--- src/rtl/ets_instr_monitor.sv ---
// rtl/ets_instr_monitor.sv - ETS instruction-timing producer: issue/retire to start/active/done pulses
module ets_instr_monitor #(
  parameter int unsigned TIMEOUT_CYCLES = 1024,
  parameter int unsigned TO_W           = 11
) (
  input  logic        clk,
  input  logic        rst_n,
  input  logic        monitor_en,
  input  logic        issue_valid,
  input  logic [31:0] issue_pc,
  input  logic [31:0] issue_instr,
  input  logic        retire_valid,
  input  logic        flush,
  output logic        instr_start,
  output logic        instr_active,
  output logic        instr_done,
  output logic        instr_abort,
  output logic        instr_timeout,
  output logic [31:0] mon_pc,
  output logic [6:0]  mon_opcode,
  output logic [2:0]  mon_class,
  output logic        err_overlap,
  output logic        busy
);

  typedef enum logic [1:0] {
    S_IDLE   = 2'd0,
    S_ACTIVE = 2'd1,
    S_DONE   = 2'd2
  } state_t;

  // RV32IM class decode; OP-IMM is always ALU, only OP with funct7=0000001 is MULDIV
  function automatic logic [2:0] f_decode(input logic [31:0] instr);
    logic [2:0] cls;
    case (instr[6:0])
      7'b0110011: cls = (instr[31:25] == 7'b0000001) ? 3'd5 : 3'd0;
      7'b0010011: cls = 3'd0;
      7'b0000011: cls = 3'd1;
      7'b0100011: cls = 3'd2;
      7'b1100011: cls = 3'd3;
      7'b1101111,
      7'b1100111: cls = 3'd4;
      7'b1110011: cls = 3'd6;
      default:    cls = 3'd7;
    endcase
    return cls;
  endfunction

  state_t      r_state, w_nxt_state;
  logic [TO_W-1:0] r_to_cnt, w_nxt_cnt;
  logic        r_retire_seen, w_nxt_retire_seen;
  logic        r_pend_valid, w_nxt_pend_valid;
  logic [31:0] r_pend_pc, w_nxt_pend_pc;
  logic [31:0] r_pend_instr, w_nxt_pend_instr;

  logic        r_start, w_nxt_start;
  logic        r_active, w_nxt_active;
  logic        r_done, w_nxt_done;
  logic        r_abort, w_nxt_abort;
  logic        r_timeout, w_nxt_timeout;
  logic [31:0] r_pc, w_nxt_pc;
  logic [6:0]  r_opcode, w_nxt_opcode;
  logic [2:0]  r_class, w_nxt_class;
  logic        r_err, w_nxt_err;
  logic        r_busy, w_nxt_busy;

  logic        w_issue;
  logic        w_retire;
  logic        w_to_hit;
  logic [31:0] w_src_pc;
  logic [31:0] w_src_instr;

  assign w_issue     = issue_valid & monitor_en;
  // A retire that arrived together with the issue is remembered and honoured in the first ACTIVE cycle
  assign w_retire    = retire_valid | r_retire_seen;
  assign w_to_hit    = (r_to_cnt == TO_W'(TIMEOUT_CYCLES - 1));
  // A pending instruction always wins the next start slot over a fresh issue
  assign w_src_pc    = r_pend_valid ? r_pend_pc : issue_pc;
  assign w_src_instr = r_pend_valid ? r_pend_instr : issue_instr;

  // Next-state and next-output logic; every output is registered from these values
  always_comb begin
    w_nxt_state       = r_state;
    w_nxt_cnt         = r_to_cnt;
    w_nxt_retire_seen = r_retire_seen;
    w_nxt_pend_valid  = r_pend_valid;
    w_nxt_pend_pc     = r_pend_pc;
    w_nxt_pend_instr  = r_pend_instr;
    w_nxt_start       = 1'b0;
    w_nxt_active      = 1'b0;
    w_nxt_done        = 1'b0;
    w_nxt_abort       = 1'b0;
    w_nxt_timeout     = 1'b0;
    w_nxt_pc          = r_pc;
    w_nxt_opcode      = r_opcode;
    w_nxt_class       = r_class;
    w_nxt_err         = r_err;
    case (r_state)
      S_ACTIVE: begin
        if (flush) begin
          w_nxt_state       = S_DONE;
          w_nxt_done        = 1'b1;
          w_nxt_abort       = 1'b1;
          w_nxt_retire_seen = 1'b0;
          w_nxt_pend_valid  = 1'b0;
        end else if (w_retire) begin
          w_nxt_state       = S_DONE;
          w_nxt_done        = 1'b1;
          w_nxt_retire_seen = 1'b0;
          if (w_issue) begin
            w_nxt_pend_valid = 1'b1;
            w_nxt_pend_pc    = issue_pc;
            w_nxt_pend_instr = issue_instr;
          end
        end else if (w_to_hit) begin
          w_nxt_state   = S_DONE;
          w_nxt_done    = 1'b1;
          w_nxt_timeout = 1'b1;
          if (w_issue) w_nxt_err = 1'b1;
        end else begin
          w_nxt_active = 1'b1;
          w_nxt_cnt    = r_to_cnt + 1'b1;
          if (w_issue) w_nxt_err = 1'b1;
        end
      end
      default: begin
        // IDLE and DONE both accept a new start; DONE only differs by possibly holding a pending
        w_nxt_state = S_IDLE;
        if (flush) begin
          w_nxt_pend_valid = 1'b0;
        end else if (r_pend_valid || w_issue) begin
          w_nxt_state       = S_ACTIVE;
          w_nxt_start       = 1'b1;
          w_nxt_active      = 1'b1;
          w_nxt_cnt         = '0;
          w_nxt_retire_seen = retire_valid;
          w_nxt_pend_valid  = 1'b0;
          w_nxt_pc          = w_src_pc;
          w_nxt_opcode      = w_src_instr[6:0];
          w_nxt_class       = f_decode(w_src_instr);
          if (r_pend_valid && w_issue) w_nxt_err = 1'b1;
        end
      end
    endcase
    w_nxt_busy = (w_nxt_state != S_IDLE) | w_nxt_pend_valid;
  end

  // State and output registers with synchronous active-low reset
  always_ff @(posedge clk) begin
    if (!rst_n) begin
      r_state       <= S_IDLE;
      r_to_cnt      <= '0;
      r_retire_seen <= 1'b0;
      r_pend_valid  <= 1'b0;
      r_pend_pc     <= '0;
      r_pend_instr  <= '0;
      r_start       <= 1'b0;
      r_active      <= 1'b0;
      r_done        <= 1'b0;
      r_abort       <= 1'b0;
      r_timeout     <= 1'b0;
      r_pc          <= '0;
      r_opcode      <= '0;
      r_class       <= '0;
      r_err         <= 1'b0;
      r_busy        <= 1'b0;
    end else begin
      r_state       <= w_nxt_state;
      r_to_cnt      <= w_nxt_cnt;
      r_retire_seen <= w_nxt_retire_seen;
      r_pend_valid  <= w_nxt_pend_valid;
      r_pend_pc     <= w_nxt_pend_pc;
      r_pend_instr  <= w_nxt_pend_instr;
      r_start       <= w_nxt_start;
      r_active      <= w_nxt_active;
      r_done        <= w_nxt_done;
      r_abort       <= w_nxt_abort;
      r_timeout     <= w_nxt_timeout;
      r_pc          <= w_nxt_pc;
      r_opcode      <= w_nxt_opcode;
      r_class       <= w_nxt_class;
      r_err         <= w_nxt_err;
      r_busy        <= w_nxt_busy;
    end
  end

  assign instr_start   = r_start;
  assign instr_active  = r_active;
  assign instr_done    = r_done;
  assign instr_abort   = r_abort;
  assign instr_timeout = r_timeout;
  assign mon_pc        = r_pc;
  assign mon_opcode    = r_opcode;
  assign mon_class     = r_class;
  assign err_overlap   = r_err;
  assign busy          = r_busy;

endmodule

--- config.mk ---
export PLATFORM = asap7
export DESIGN_NAME = ets_instr_monitor
export DESIGN_NICKNAME = d
export VERILOG_FILES = /design/src/rtl/ets_instr_monitor.sv
export SDC_FILE = /design/constraint.sdc
export NUM_CORES = 1
export LEC_CHECK = 0
export ABC_CLOCK_PERIOD_IN_PS = 470
export BUFFER_PORTS_ARGS = -buffer_cell BUFx2_ASAP7_75t_R
export CORE_MARGIN = 0.75
export CORE_UTILIZATION = 40
export CORNER = TC
export CTS_CLUSTER_SIZE = 25
export DETAILED_ROUTE_END_ITERATION = 12
export HOLD_SLACK_MARGIN = 3.0
export PLACE_DENSITY = 0.67
export SLEW_MARGIN = 40
export SYNTH_ARGS = -nofsm -noshare
export SYNTH_HDL_FRONTEND = slang
export SYNTH_SLANG_ARGS = --single-unit
--- constraint.sdc ---
# times in ps, capacitances in fF
create_clock -name clk -period 470 [get_ports clk]
set_clock_uncertainty 10 [all_clocks]
set_input_delay 94 -clock clk [delete_from_list [all_inputs] [get_ports clk]]
set_output_delay 94 -clock clk [all_outputs]
set_load 3 [all_outputs]
* Word level (Yosys, flattened, before mapping)
Cells that the tools add are included. Widths: inputs -> output; s select.
Word-level totals: flip-flop bits (word level) 128, RAM bits 0, output and inout bits 49, bits in latches 0, bits in read-only memories 0, input bits 70, memories kept 0
Operators by class: reductions and logical operators 14, multipliers 0, $lt $le $gt $ge 0, add/subtract/negate cells 1, divide/modulo/power cells 0, shifts and indexed selects 0, eq/ne operators 16, multiplexer cells 44, bitwise operators 6
Operators by type and width (number):
- $mux 11 | 6
- $mux 32 | 2
- $mux 1 | 30
- $eq 7x7->1 const B | 4
- $pmux 3 s7 | 1
- $eq 7x6->1 const B | 2
- $add 11x1->11 const B | 1
- $eq 11x10->1 const B | 1
- $mux 2 | 4
- $reduce_and 4->1 | 2
- $eq 7x1->1 const B | 1
- $eq 7x2->1 const B | 1
- $eq 7x5->1 const B | 1
- $ne 2x2->1 const B | 3
- $reduce_and 3->1 | 2
- $reduce_bool 2->1 | 3
- $reduce_and 5->1 | 1
- $reduce_or 2->1 | 2
- $reduce_or 4->1 | 1
- $mux 3 | 1
- $ne 3x3->1 const B | 1
- $not 1->1 | 3
- $eq 2x1->1 const B | 1
- $ne 2x1->1 const B | 1
- 5 further kinds | 6

* Logic depth before layout (Yosys ltp)
Gate-level depths: netlist of the first run.
depth after elaboration 7, gate-level depth with buffers 7

* Least setup slack after synthesis of the first run
OpenSTA, ideal clock, no wires.
path type input -> register, from input issue_valid, to register r_class[0] (netlist: mon_class[0]), cell stages on the path 6, arrival 282.2 ps, setup slack 157.7 ps, required time 440.0 ps, cells stage by stage NAND2x1 AO21x1 OR2x2 BUFx2 BUFx2 OA31x2
On the way: longest elaborated chain between the ends 3
RTL lines:
- from (decl) | line 9 | input logic issue_valid,
- $and 1x1->1 | line 73 | assign w_issue = issue_valid & monitor_en;
- $logic_or 1x1->1 | line 131 | end else if (r_pend_valid || w_issue) begin
- $reduce_and 3->1 (no line)
- to (signal assigned) | line 181 | r_class <= w_nxt_class;
- to (decl) | line 63 | logic [2:0] r_class, w_nxt_class;
No other way between the ends. A chain may end at the register's enable or synchronous reset.

* Worst setup path after layout of the first run
from register r_pend_valid, to register r_to_cnt[8]
On the way: longest elaborated chain between the ends 3
RTL lines:
- from (decl) | line 52 | logic r_pend_valid, w_nxt_pend_valid;
- from (signal assigned) | line 171 | r_pend_valid <= w_nxt_pend_valid;
- $logic_or 1x1->1 | line 131
- $reduce_bool 2->1 (no line)
- $reduce_and 4->1 (no line)
- to (signal assigned) | line 169 | r_to_cnt <= w_nxt_cnt;
- to (decl) | line 50 | logic [TO_W-1:0] r_to_cnt, w_nxt_cnt;
No other way between the ends.

==> results of run 1 <==
synth_stat cells (all sizes together):
library cell / number
OR5: 2
OA211: 88
BUF: 37
AND3: 12
OR2: 8
OR4: 3
OA31: 1
DFFHQN: 109
OR3: 8
OA21: 11
OAI21: 1
AOI211: 33
AND4: 5
AO21: 21
AO221: 1
MAJ: 1
INV: 73
AOI221: 1
AOI22: 1
AND2: 8
AOI21: 9
AO32: 1
NAND2: 86
AND5: 4
NOR2: 8
layer usage:
metal  track usage  vias to the layer above  share of wire
M3           0.155                      267           0.47
M7               0                        -              0
M5          0.0307                        0          0.041
M4          0.0235                       72          0.076
M1               -                     2005              -
M6               0                        0              0
M2           0.187                     2715           0.41
worst min path at each step:
stage | from | endpoint | slack [ps] | cells past startpoint
floorplan | err_overlap$_SDFFE_PN0P_ | err_overlap$_SDFFE_PN0P_ | 42 | 1
global placement | err_overlap$_SDFFE_PN0P_ | err_overlap$_SDFFE_PN0P_ | 44 | 1
detailed placement | err_overlap$_SDFFE_PN0P_ | err_overlap$_SDFFE_PN0P_ | 45 | 1
CTS | flush | instr_abort$_SDFF_PN0_ | 41 | 2
global route | flush | instr_abort$_SDFF_PN0_ | 39 | 2
finish | err_overlap$_SDFFE_PN0P_ | err_overlap$_SDFFE_PN0P_ | 44 | 1
critical path, cell delays in order, from the launching register on:
cell and delay (ps):
DFFHQNx2 67, BUFx6f 42, AO21x1 50, OR2x2 66, AND3x4 56, AO21x1 27, AO32x2 36
layout make-up:
type                       count  area (um2)  share of cell area
tap                           98        2.86              0.0345
clock buffer                  15        2.48              0.0300
sequential                   109        31.8               0.384
clock inverter                 1       0.117             0.00141
inverter                      73        3.21              0.0388
multi-input combinational    313        34.2               0.413
timing repair buffer         108        8.11              0.0980
metrics by stage:
| stage | power (mW) | hold WS (ps) | instances |
|---|---|---|---|
| 2_1_floorplan | 0.338 | 41.9 | 532 |
| 3_3_place_gp | 0.359 | 44.2 | 701 |
| 3_5_place_dp | 0.360 | 44.5 | 701 |
| 4_1_cts | 0.550 | 40.8 | 717 |
| 5_1_grt | 0.561 | 38.5 | 717 |
| 6_report | 0.547 | 43.8 | 717 |
state kept, by name, summed over array words and instances, names as in the netlist, 2 cells and up:
name          cells
mon_pc           32
r_pend_pc        32
r_pend_instr     14
r_to_cnt         11
mon_opcode        7
mon_class         3
r_state           2
cells by family (layout without fill, tap and decap cells):
logic type / Yosys count / in the layout / synth area share
simple gates: 144 / 144 / 0.181
buf+inv: 110 / 197 / 0.0824
compound gates: 168 / 168 / 0.292
flops: 109 / 109 / 0.442
fa+ha+maj: 1 / 1 / 0.00183
power by group through the flow:
stage | combinational [mW] | clock, mW | sequential (mW)
floorplan | 0.0393 | 0 | 0.299
global placement | 0.0594 | 0 | 0.299
detailed placement | 0.0600 | 0 | 0.299
CTS | 0.0603 | 0.203 | 0.287
global route | 0.0632 | 0.210 | 0.288
finish | 0.0597 | 0.200 | 0.287
==> results.txt, run 1 <==
The worst-case IR drop observed on VDD is 1.71 mV. The total number of vias is 5059, and the highest fanout seen on the critical path is 73. Following the worst setup path forward leads to its endpoint at r_to_cnt[8]$_SDFFE_PN0P_. The die extent in x works out to 14.9 um. From bottom edge to top edge, the die measures 14.9 um. Source of the critical timing path: r_pend_valid$_SDFF_PN0_. The floorplan step defined a core boundary enclosing 177 um2. The number of failing hold endpoints at the final stage came out at 0. For the initial core utilization, the log shows 0.406. The area enclosed by the die boundary was 222 um2; the maximum operating frequency was 2760 MHz. In this run the deepest clock path goes through 2 buffers.

For the pin with the worst max-slew slack, the measured transition is 168 ps. Relative to the synthesized area, the layout overhead comes to 15.1%. Once detail routing completed, the nets flagged for antenna violations numbered 0. During placement, the flow inserted port buffers numbering 100.

For the share of total power in sequential cells, the log shows 0.525. The start-to-end type of the worst setup path is reg -> reg. The logs give 82.7 um2 for the area of all placed cells without fillers and 891 for the number of fillers in the final layout. Kind of start point of the critical path: a register. Final core area utilization: 0.467. Setup repair after global routing left no endpoint under its margin.

The ratio of total power to cell area was 6610 nW/um2. The share of Yosys cell area claimed by the top area cell type is 0.442, and the number of setup violations in the final report is 0. The worst slew slack as a fraction of its limit was 0.476; the net switching fraction of the power was 0.239. Setup slack on the critical path of the routed design comes to 108 ps. Number of maximum-capacitance violations: 0.

The fraction of final layout cells with drive strength greater than 1 is 0.397, and the final routed DRC violation total is 0. The worst setup path is captured at a register. Number of cells produced by synthesis: 532. Critical path data arrival time: 416 ps. The run finished with clean final reports. Summed over all nets, the switching power comes to 0.131 mW. Hold repair after CTS inserted 0 buffers.

The floorplan has 49 rows. Leaving out fill and tap cells, the most frequent cell in the layout is DFFHQNx1. After synthesis, the cell types taking the most area are DFFHQNx1, OA211x2, NAND2x1, AOI211x1, INVx1.

The clock net in this run drives a total of 109 sinks. At the end of the flow, the number of nets in the layout was 684. The number of buffers added by the clock tree synthesis step was 9; the standby leakage power was 73.7 nW. During I/O placement, the number of pins put on the boundary was 119. The top cell type by total area after synthesis is DFFHQNx1. Cell internal power was estimated by the tool at 0.416 mW. The worst-case register-to-register setup slack is 108 ps, and the half-perimeter wire length after placement is 972 um. Clock-pin slew was measured on the worst setup and hold paths at 31 ps. The synthesized net count was 602; the detailed-routing iteration count for the pre-antenna-repair pass was 3.

Gates resized during post-CTS repair numbered 0. In this run the number of H-tree levels came out at 3. The sequential element share of the synthesized area was 0.442.

After synthesis, the mean cell area works out to 0.135 um2. For the via count of the first global-routing pass, the log shows 4974. The startpoint of the most critical register-to-register path was r_pend_valid$_SDFF_PN0_. Post-CTS timing repair inserted 0 buffers for setup.

The congestion estimate from routability-driven global placement came to 0.541. Measured in cells, the most critical reg-to-reg path has a length of 6. The number of unique standard cell types used by synthesis came out at 28. The first-pass GRT wire length was 2370 um. The first routing iteration left 139 violations. The run gives 0 ps as the final sum of negative setup slack. The portion of the clock cycle consumed by the worst path in the final layout works out to 0.771. The tools report the end of the worst register-to-register path as r_to_cnt[8]$_SDFFE_PN0P_. For the worst-skew pair, the clock arrives at the later sink with an insertion delay of 67 ps. The number of antenna diodes in the final layout is 0. The routed wire length per instance was 2.03 um. After detailed routing, the M4 layer carries 110 um of wire.

In the detailed route, the total length drawn on M3 is 681 um. In this run the cell area measured after placement is 80.1 um2. The tools report the final number of max-transition violations as 0. The pre-CTS worst setup slack was 103 ps. The logs give 0.366 for the relative contribution of the clock network to total power and 0 for the remaining global-route overflow.

Dividing the detail-routed via count by the number of cells gives 7.06. The worst path in the final design needs a cycle of 362 ps, including I/O delays and setup. Global routing usage summed across all routing layers: 0.0810.

Leaving out fill and tap cells, the most frequent cells in the layout are DFFHQNx1, BUFx2, OA211x2. The detailed-routing wirelength on M2 was 603 um. Counting flops and latches in the post-synthesis netlist gives 109. Root buffer cell: BUFx4. The path class of the lowest-slack min-delay path is reg -> reg. The mapped netlist covers 71.9 um2. Yosys warning count: 1. The run gives 524 ps as the data required time at the worst endpoint. TritonCTS built the clock tree. The final wirelength was 1460 um. The combinational share of power is 0.109. Entering global routing, the biggest net connects 94 pins.
Note: power is estimated with default switching activity, not from simulation.
==> run 2: changes to the inputs <==
--- a/config.mk
+++ b/config.mk
@@ -5,7 +5,7 @@
 export SDC_FILE = /design/constraint.sdc
 export NUM_CORES = 1
 export LEC_CHECK = 0
-export ABC_CLOCK_PERIOD_IN_PS = 470
+export ABC_CLOCK_PERIOD_IN_PS = 330
 export BUFFER_PORTS_ARGS = -buffer_cell BUFx2_ASAP7_75t_R
 export CORE_MARGIN = 0.75
 export CORE_UTILIZATION = 40
@@ -13,7 +13,7 @@
 export CTS_CLUSTER_SIZE = 25
 export DETAILED_ROUTE_END_ITERATION = 12
 export HOLD_SLACK_MARGIN = 3.0
-export PLACE_DENSITY = 0.67
+export PLACE_DENSITY = 0.69
 export SLEW_MARGIN = 40
 export SYNTH_ARGS = -nofsm -noshare
 export SYNTH_HDL_FRONTEND = slang
==> constraint.sdc (replaced) <==
# times in ps, capacitances in fF
create_clock -name clk -period 330 [get_ports clk]
set_clock_uncertainty 10 [all_clocks]
set_input_delay 66 -clock clk [delete_from_list [all_inputs] [get_ports clk]]
set_output_delay 66 -clock clk [all_outputs]
set_load 3 [all_outputs]
==> run 2 against run 1 <==
  * Die area did not move
  * Register-to-register slack got worse by 89 ps
  * Non-clock buffer count rose by 11
  * Count of clock-buffer cells in the layout fell by 4
  * Critical endpoint unchanged
  * Via count rose by 0.99%
  * Hold slack got worse by 30 ps
  * Fmax rose by 17%
  * Global-route usage rose by 0.059 points
==> results.txt, run 2 (synthesized netlist as in run 1, its figures left out) <==
The run finished with clean final reports. For the worst hold slack, the log shows 13.7 ps (-30.1 ps). The data required time at the worst endpoint was 378 ps (-146 ps); the portion of the clock cycle consumed by the worst path in the final layout was 0.942 (+0.171). The share of total power in sequential cells is 0.556 (+0.031). For the number of primary I/O pins, the log shows 119 (unchanged).

The tools report the final sum of negative setup slack as 0 ps (unchanged). STA classifies the critical path startpoint as a register. The first-pass GRT wire length is 2380 um (+0.42%). The port buffer count works out to 100 (unchanged). The highest fanout seen on the critical path is 8 (-89%), and the iteration-0 DRC count of the detailed router is 145 (+4.3%). The deepest clock path buffer count was 2 (unchanged); the initial core utilization was 0.406 (unchanged). The logs give 2.67 mV (+56%) for the largest voltage drop on the vdd net and 0.0816 (+0.000591) for the global routing usage summed across all routing layers. The worst setup path is captured at a register. Start-to-end type of the worst setup path: reg -> reg. Final worst-path setup slack: 19.2 ps (-88.6 ps). Number of rows created at floorplan: 49 (unchanged). The clock input transition at the sequential cells of the worst setup and hold paths came out at 34 ps (+3 ps). The leading cell type in the layout, fill and taps excluded is DFFHQNx1.

The area of the placeable core was 177 um2 (unchanged). The residual antenna-violating net count after detailed routing is 0 (unchanged). The total inserted antenna cells was 0 (unchanged). Post-CTS setup buffer count: 0 (unchanged). For the detailed-routing iteration count for the pre-antenna-repair pass, the log shows 3 (unchanged).

The tools report the maximum number of pins on one net before global-route repair as 67 (-29%). The root buffer cell was BUFx4. TritonCTS built the clock tree.

The total number of vias was 5109 (+0.99%); the net switching power was 0.197 mW (+51%). The run gives 34.2 um2 (unchanged) as the area occupied by multi-input gates. The logs give 0 (unchanged) for the remaining global-route overflow and 710 (+1.3%) for the total placed cells including tap cells. The critical path data arrival time came out at 359 ps (-57 ps). The run gives 81.4 um2 (+1.6%) as the placed cell area.

Final wirelength: 1450 um (-0.21%). The vertical extent of the die is 14.9 um (unchanged). The ratio of total power to cell area came out at 8740 nW/um2 (+32%).

For the half-perimeter wire length after placement, the log shows 994 um (+2.3%). The run gives 728 (+1.5%) as the filler-free cell count of the finished design. The maximum operating frequency was 3220 MHz (+17%); the final routed DRC violation total was 0 (unchanged). The logs give 0.118 (+0.009) for the combinational share of power and 0 (unchanged) for the final number of max-transition violations.

The number of hold buffers added after CTS came out at 0 (unchanged). The number of vias per cell is 7.02 (-0.54%). The run gives 70 ps (+2 ps) as the latest clock arrival within the worst-skew pair. The internal cell power came out at 0.538 mW (+29%). Number of failing hold endpoints at the final stage: 0 (unchanged).

The net switching fraction of the power came out at 0.268 (+0.0294). For the number of buffers added by the clock tree synthesis step, the log shows 9 (unchanged). The sequential standard cell area is 31.8 um2 (unchanged), and the quantity of gates resized following cts is 0 (unchanged). The area enclosed by the die boundary is 222 um2 (unchanged). The minimum period implied by the final worst setup slack came out at 311 ps (-51.4 ps).

Pre-CTS worst setup slack: 21.4 ps (-81.8 ps). Area of all placed cells without fillers: 84.1 um2 (+1.7%). Setup repair after global routing left no endpoint under its margin. The total clock sinks came out at 109 (unchanged).

The library cells used most frequently in the layout, excluding fill and tap cells, are DFFHQNx1, BUFx2, OA211x2. The slew at the pin closest to its max-slew limit is 119 ps (-49.2 ps), and the die extent in x is 14.9 um (unchanged). The via count of the first global-routing pass was 4900 (-1.5%).

The routed wire length per instance came out at 2.00 um (-1.7%). The fraction of final layout cells with drive strength greater than 1 was 0.408 (+0.0105). Path class of the lowest-slack min-delay path: in -> reg. The maximum level of the CTS H-tree is 3 (unchanged).

The number of setup violations in the final report came out at 0 (unchanged). The number of fillers in the final layout is 887 (-0.45%). The number of maximum-capacitance violations is 0 (unchanged). The relative area change from synthesis to final layout came out at 17.1%. Relative contribution of the clock network to total power: 0.326 (-0.040).

The net total in the final layout is 695 (+1.6%), and the standby leakage power is 78.3 nW (+6.2%). The tools report the worst slew slack as a fraction of its limit as 0.630 (+0.154). For the placer's final routability congestion estimate, the log shows 0.542 (about the same).
-- run 2: cell types whose count changed in the layout (fill, tap and decap cells not counted) --
cell	change
BUFx10	-3
BUFx16f	+2
BUFx2	-1
BUFx3	+5
BUFx4f	+1
BUFx6f	+3
INVx5	+2
INVx6	+1
INVx8	+1
-- run 2: per-layer routing --
| metal | part of all wire | routed length [um] | vias up | global-route usage |
|---|---|---|---|---|
| M1 | - | - | 2027 | - |
| M2 | 0.42 | 605 | 2770 | 0.191 |
| M3 | 0.46 | 671 | 252 | 0.152 |
| M4 | 0.089 | 130 | 60 | 0.0329 |
| M5 | 0.031 | 45 | 0 | 0.0240 |
| M6 | 0 | 0 | 0 | 0 |
| M7 | 0 | 0 | - | 0 |
-- run 2: final cells by class --
cell class	count	share of cell area
Clock buffer	11	0.0175
Tap cell	98	0.0340
Inverter	73	0.0381
Sequential cell	109	0.378
Multi-Input combinational cell	313	0.406
Clock inverter	5	0.00693
Timing Repair Buffer	119	0.120
-- run 2: worst paths after layout --
| check | from | to | slack, ps | cells after the start |
|---|---|---|---|---|
| max reg2reg | r_to_cnt[3]$_SDFFE_PN0P_ | r_to_cnt[8]$_SDFFE_PN0P_ | 19 | 6 |
| min | flush | instr_abort$_SDFF_PN0_ | 14 | 2 |
| min reg2reg | err_overlap$_SDFFE_PN0P_ | err_overlap$_SDFFE_PN0P_ | 43 | 1 |
| max | r_to_cnt[3]$_SDFFE_PN0P_ | r_to_cnt[8]$_SDFFE_PN0P_ | 19 | 6 |
-- run 2: power by group through the flow --
stage | registers [mW] | clock network [mW] | logic (mW)
floorplan | 0.426 | 0 | 0.0559
global route | 0.409 | 0.256 | 0.0918
finish | 0.409 | 0.239 | 0.0868
detailed placement | 0.427 | 0 | 0.0870
global placement | 0.426 | 0 | 0.0862
CTS | 0.409 | 0.244 | 0.0875
-- run 2: through the flow --
step | utilization | total power, mW
after detailed placement | 0.460 | 0.514
after CTS | 0.471 | 0.740
after global routing | 0.475 | 0.757
final | 0.475 | 0.735
after floorplan | - | 0.482
after global placement | 0.460 | 0.513
-- run 2: worst max-delay path, stage by stage, from the launching register on --
cell and delay (ps):
DFFHQNx1 66, OR5x1 63, OR4x2 52, OAI21x1 21, AND3x4 37, AO21x1 22, AO32x2 29
==> run 3: changes to the inputs <==
--- a/config.mk
+++ b/config.mk
@@ -7,13 +7,15 @@
 export LEC_CHECK = 0
 export ABC_CLOCK_PERIOD_IN_PS = 330
 export BUFFER_PORTS_ARGS = -buffer_cell BUFx2_ASAP7_75t_R
+export CELL_PAD_IN_SITES_DETAIL_PLACEMENT = 0
+export CELL_PAD_IN_SITES_GLOBAL_PLACEMENT = 1
 export CORE_MARGIN = 0.75
-export CORE_UTILIZATION = 40
+export CORE_UTILIZATION = 39
 export CORNER = TC
 export CTS_CLUSTER_SIZE = 25
 export DETAILED_ROUTE_END_ITERATION = 12
 export HOLD_SLACK_MARGIN = 3.0
-export PLACE_DENSITY = 0.69
+export PLACE_DENSITY = 0.81
 export SLEW_MARGIN = 40
 export SYNTH_ARGS = -nofsm -noshare
 export SYNTH_HDL_FRONTEND = slang
==> run 3 against run 2 <==
  * Sequential share of layout area grew 0.28 points
  * Sequential power is essentially flat
  * Combinational power shrank 0.5%
  * Worst setup slack lost 11 ps
  * Cell area shrank 0.73%
  * Register-to-register slack lost 11 ps
  * Clock power grew 6%
  * Critical path type unchanged
  * Highest routed layer unchanged
==> results.txt, run 3 (synthesized netlist as in run 1, its figures left out) <==
Root buffer cell: BUFx4. The kind of start point of the critical path is a register. The number of maximum-capacitance violations is 0 (unchanged). For the detailed-routing wirelength on M2, the log shows 603 um (-0.33%). The logs give 0 (unchanged) for the final routed DRC violation total and 2 (-1) for the detailed-routing iteration count for the pre-antenna-repair pass. The ratio of total power to cell area came out at 8970 nW/um2 (+2.7%). Half-perimeter wire length after placement: 984 um (-1.1%).

Net total in the final layout: 692 (-0.43%). For the final wirelength, the log shows 1460 um (+0.62%). The portion of the clock cycle consumed by the worst path in the final layout came out at 0.975 (+0.0329). The critical path goes through INVx1, NAND2x1, OR3x1, BUFx24, NAND2x1, OA211x2. The total number of vias is 5107 (-0.039%). The final sum of negative setup slack was 0 ps (unchanged). The tools report the number of fillers in the final layout as 881 (-0.68%).

The number of primary I/O pins came out at 119 (unchanged). The slew at the pin closest to its max-slew limit is 194 ps (+75.3 ps). TritonCTS built the clock tree. The run gives 0 (unchanged) as the number of setup violations in the final report.

Tracing the worst setup path back leads to its startpoint at r_state[0]$_SDFF_PN0_. The logs give 3.05 mV (+14%) for the largest voltage drop on the vdd net and 692 um (+3.1%) for the wire length on M3. Leading cell type in the layout, fill and taps excluded: DFFHQNx1.

The area enclosed by the die boundary was 227 um2 (+2.3%). Endpoint kind of the worst setup timing path: a register. The run gives 14.2 ps (+0.484 ps) as the worst hold slack.

The remaining global-route overflow is 0 (unchanged), and the number of hold buffers added after CTS is 0 (unchanged). For the initial core utilization, the log shows 0.393 (-0.0129). The logs give 0 (unchanged) for the post-CTS setup buffer count and 0 (unchanged) for the total inserted antenna cells. The number of vias per cell came out at 7.02 (about the same).

The path class of the lowest-slack min-delay path was in -> reg. Total design power: 0.749 mW (+1.9%). The top cell types in the final layout, fill and taps aside, are DFFHQNx1, BUFx2, OA211x2. Iteration-0 DRC count of the detailed router: 108 (-26%). The data required time at the worst endpoint was 374 ps (-4 ps); the deepest clock path buffer count was 2 (unchanged).

Setup repair after global routing left no endpoint under its margin. The relative area change from synthesis to final layout is 16.2%, and the final core area utilization is 0.456 (-0.0184). By instance count, the cell type seen most on the critical path is NAND2x1.

The logs give 366 ps (+7 ps) for the critical path data arrival time and 3110 MHz (-3.4%) for the maximum operating frequency. The placed cell area was 81.3 um2 (-0.18%). The quantity of gates resized following cts is 0 (unchanged). The startpoint identified for the worst register-to-register timing path is r_state[0]$_SDFF_PN0_. The minimum period implied by the final worst setup slack works out to 322 ps (+10.8 ps). The number of rows created at floorplan is 50 (+2.0%), and the area of all placed cells without fillers is 83.5 um2 (-0.73%). Delay of the slowest cell on the worst path: 53 ps (-13 ps). The residual antenna-violating net count after detailed routing was 0 (unchanged); the global routing usage summed across all routing layers was 0.0795 (-0.00217).

The total clock sinks was 109 (unchanged). The clock input transition at the sequential cells of the worst setup and hold paths was 32 ps (about the same). The tools report the number of buffers added by the clock tree synthesis step as 9 (unchanged). For the number of failing hold endpoints at the final stage, the log shows 0 (unchanged). The placer's final routability congestion estimate was 0.537 (-0.90%); the routed wire length per instance was 2.01 um (+0.76%).

The worst-case register-to-register setup slack came out at 8 ps (-11 ps). The die extent in x works out to 15.1 um (+1.1%). The worst slew slack as a fraction of its limit was 0.394 (-0.235).

The cell at the slowest stage of the critical path is DFFHQNx1. The final number of max-transition violations came out at 0 (unchanged). The worst hold path begins at flush. The fraction of final layout cells with drive strength greater than 1 was 0.405 (-0.00283); the latest clock arrival within the worst-skew pair was 69 ps (about the same).

The standby leakage power was 76.0 nW (-2.9%); the vertical extent of the die was 15.1 um (+1.1%). The total M4 wirelength after detailed routing was 112 um (-14%); the area of the placeable core was 183 um2 (+3.3%). The run finished with clean final reports. The port buffer count was 100 (unchanged). For the first-pass GRT wire length, the log shows 2340 um (-1.6%). The worst setup path is of the reg -> reg kind. The highest fanout seen on the critical path was 93 (+85). The via count of the first global-routing pass is 4899 (-0.020%), and the maximum level of the CTS H-tree is 3 (unchanged). The maximum number of pins on one net before global-route repair was 94 (+40%).
[run 3: cell count changes in the layout (fill, tap and decap cells not counted), sizes merged]
cell | before | now
INV | 78 | 76
BUF | 130 | 129
[run 3: cell type report]
type | count | area [um2] | share of cell area
Multi-Input combinational cell | 313 | 34.2 | 0.409
Clock buffer | 13 | 1.98 | 0.0237
Sequential cell | 109 | 31.8 | 0.381
Inverter | 73 | 3.21 | 0.0384
Clock inverter | 3 | 0.248 | 0.00297
Tap cell | 100 | 2.92 | 0.0349
Timing Repair Buffer | 116 | 9.21 | 0.110
[run 3: power by group]
part	total, mW	internal, mW	switching, mW	leakage (nW)
Sequential	0.409	0.403	0.00623	24.1
Combinational	0.0864	0.0384	0.0480	48.9
Clock	0.254	0.122	0.131	2.99
Total	0.749	0.564	0.186	76.0
[run 3: worst max-delay path: cells and delay by family, from the launching register on]
family,cells,cell delay [ps]
compound gates,1,33
buf+inv,2,56
simple gates,3,97
flops,1,53
[run 3: final timing paths]
kind	depth (start not counted)	to
max	6	r_pend_pc[12]$_SDFFE_PN0P_
max reg2reg	6	r_pend_pc[12]$_SDFFE_PN0P_
min reg2reg	1	err_overlap$_SDFFE_PN0P_
min	2	instr_abort$_SDFF_PN0_
[run 3: layer usage]
metal | part of all wire | GRT usage
M3 | 0.47 | 0.154
M5 | 0.037 | 0.0253
M6 | 0 | 0
M2 | 0.41 | 0.183
M4 | 0.077 | 0.0251
M7 | 0 | 0
[run 3: through the flow]
step | std cells | setup slack, ps
2_1_floorplan | 532 | 20.0
3_3_place_gp | 711 | 20.4
3_5_place_dp | 711 | 18.7
4_1_cts | 727 | 16.4
5_1_grt | 727 | 1.57
6_report | 727 | 8.37
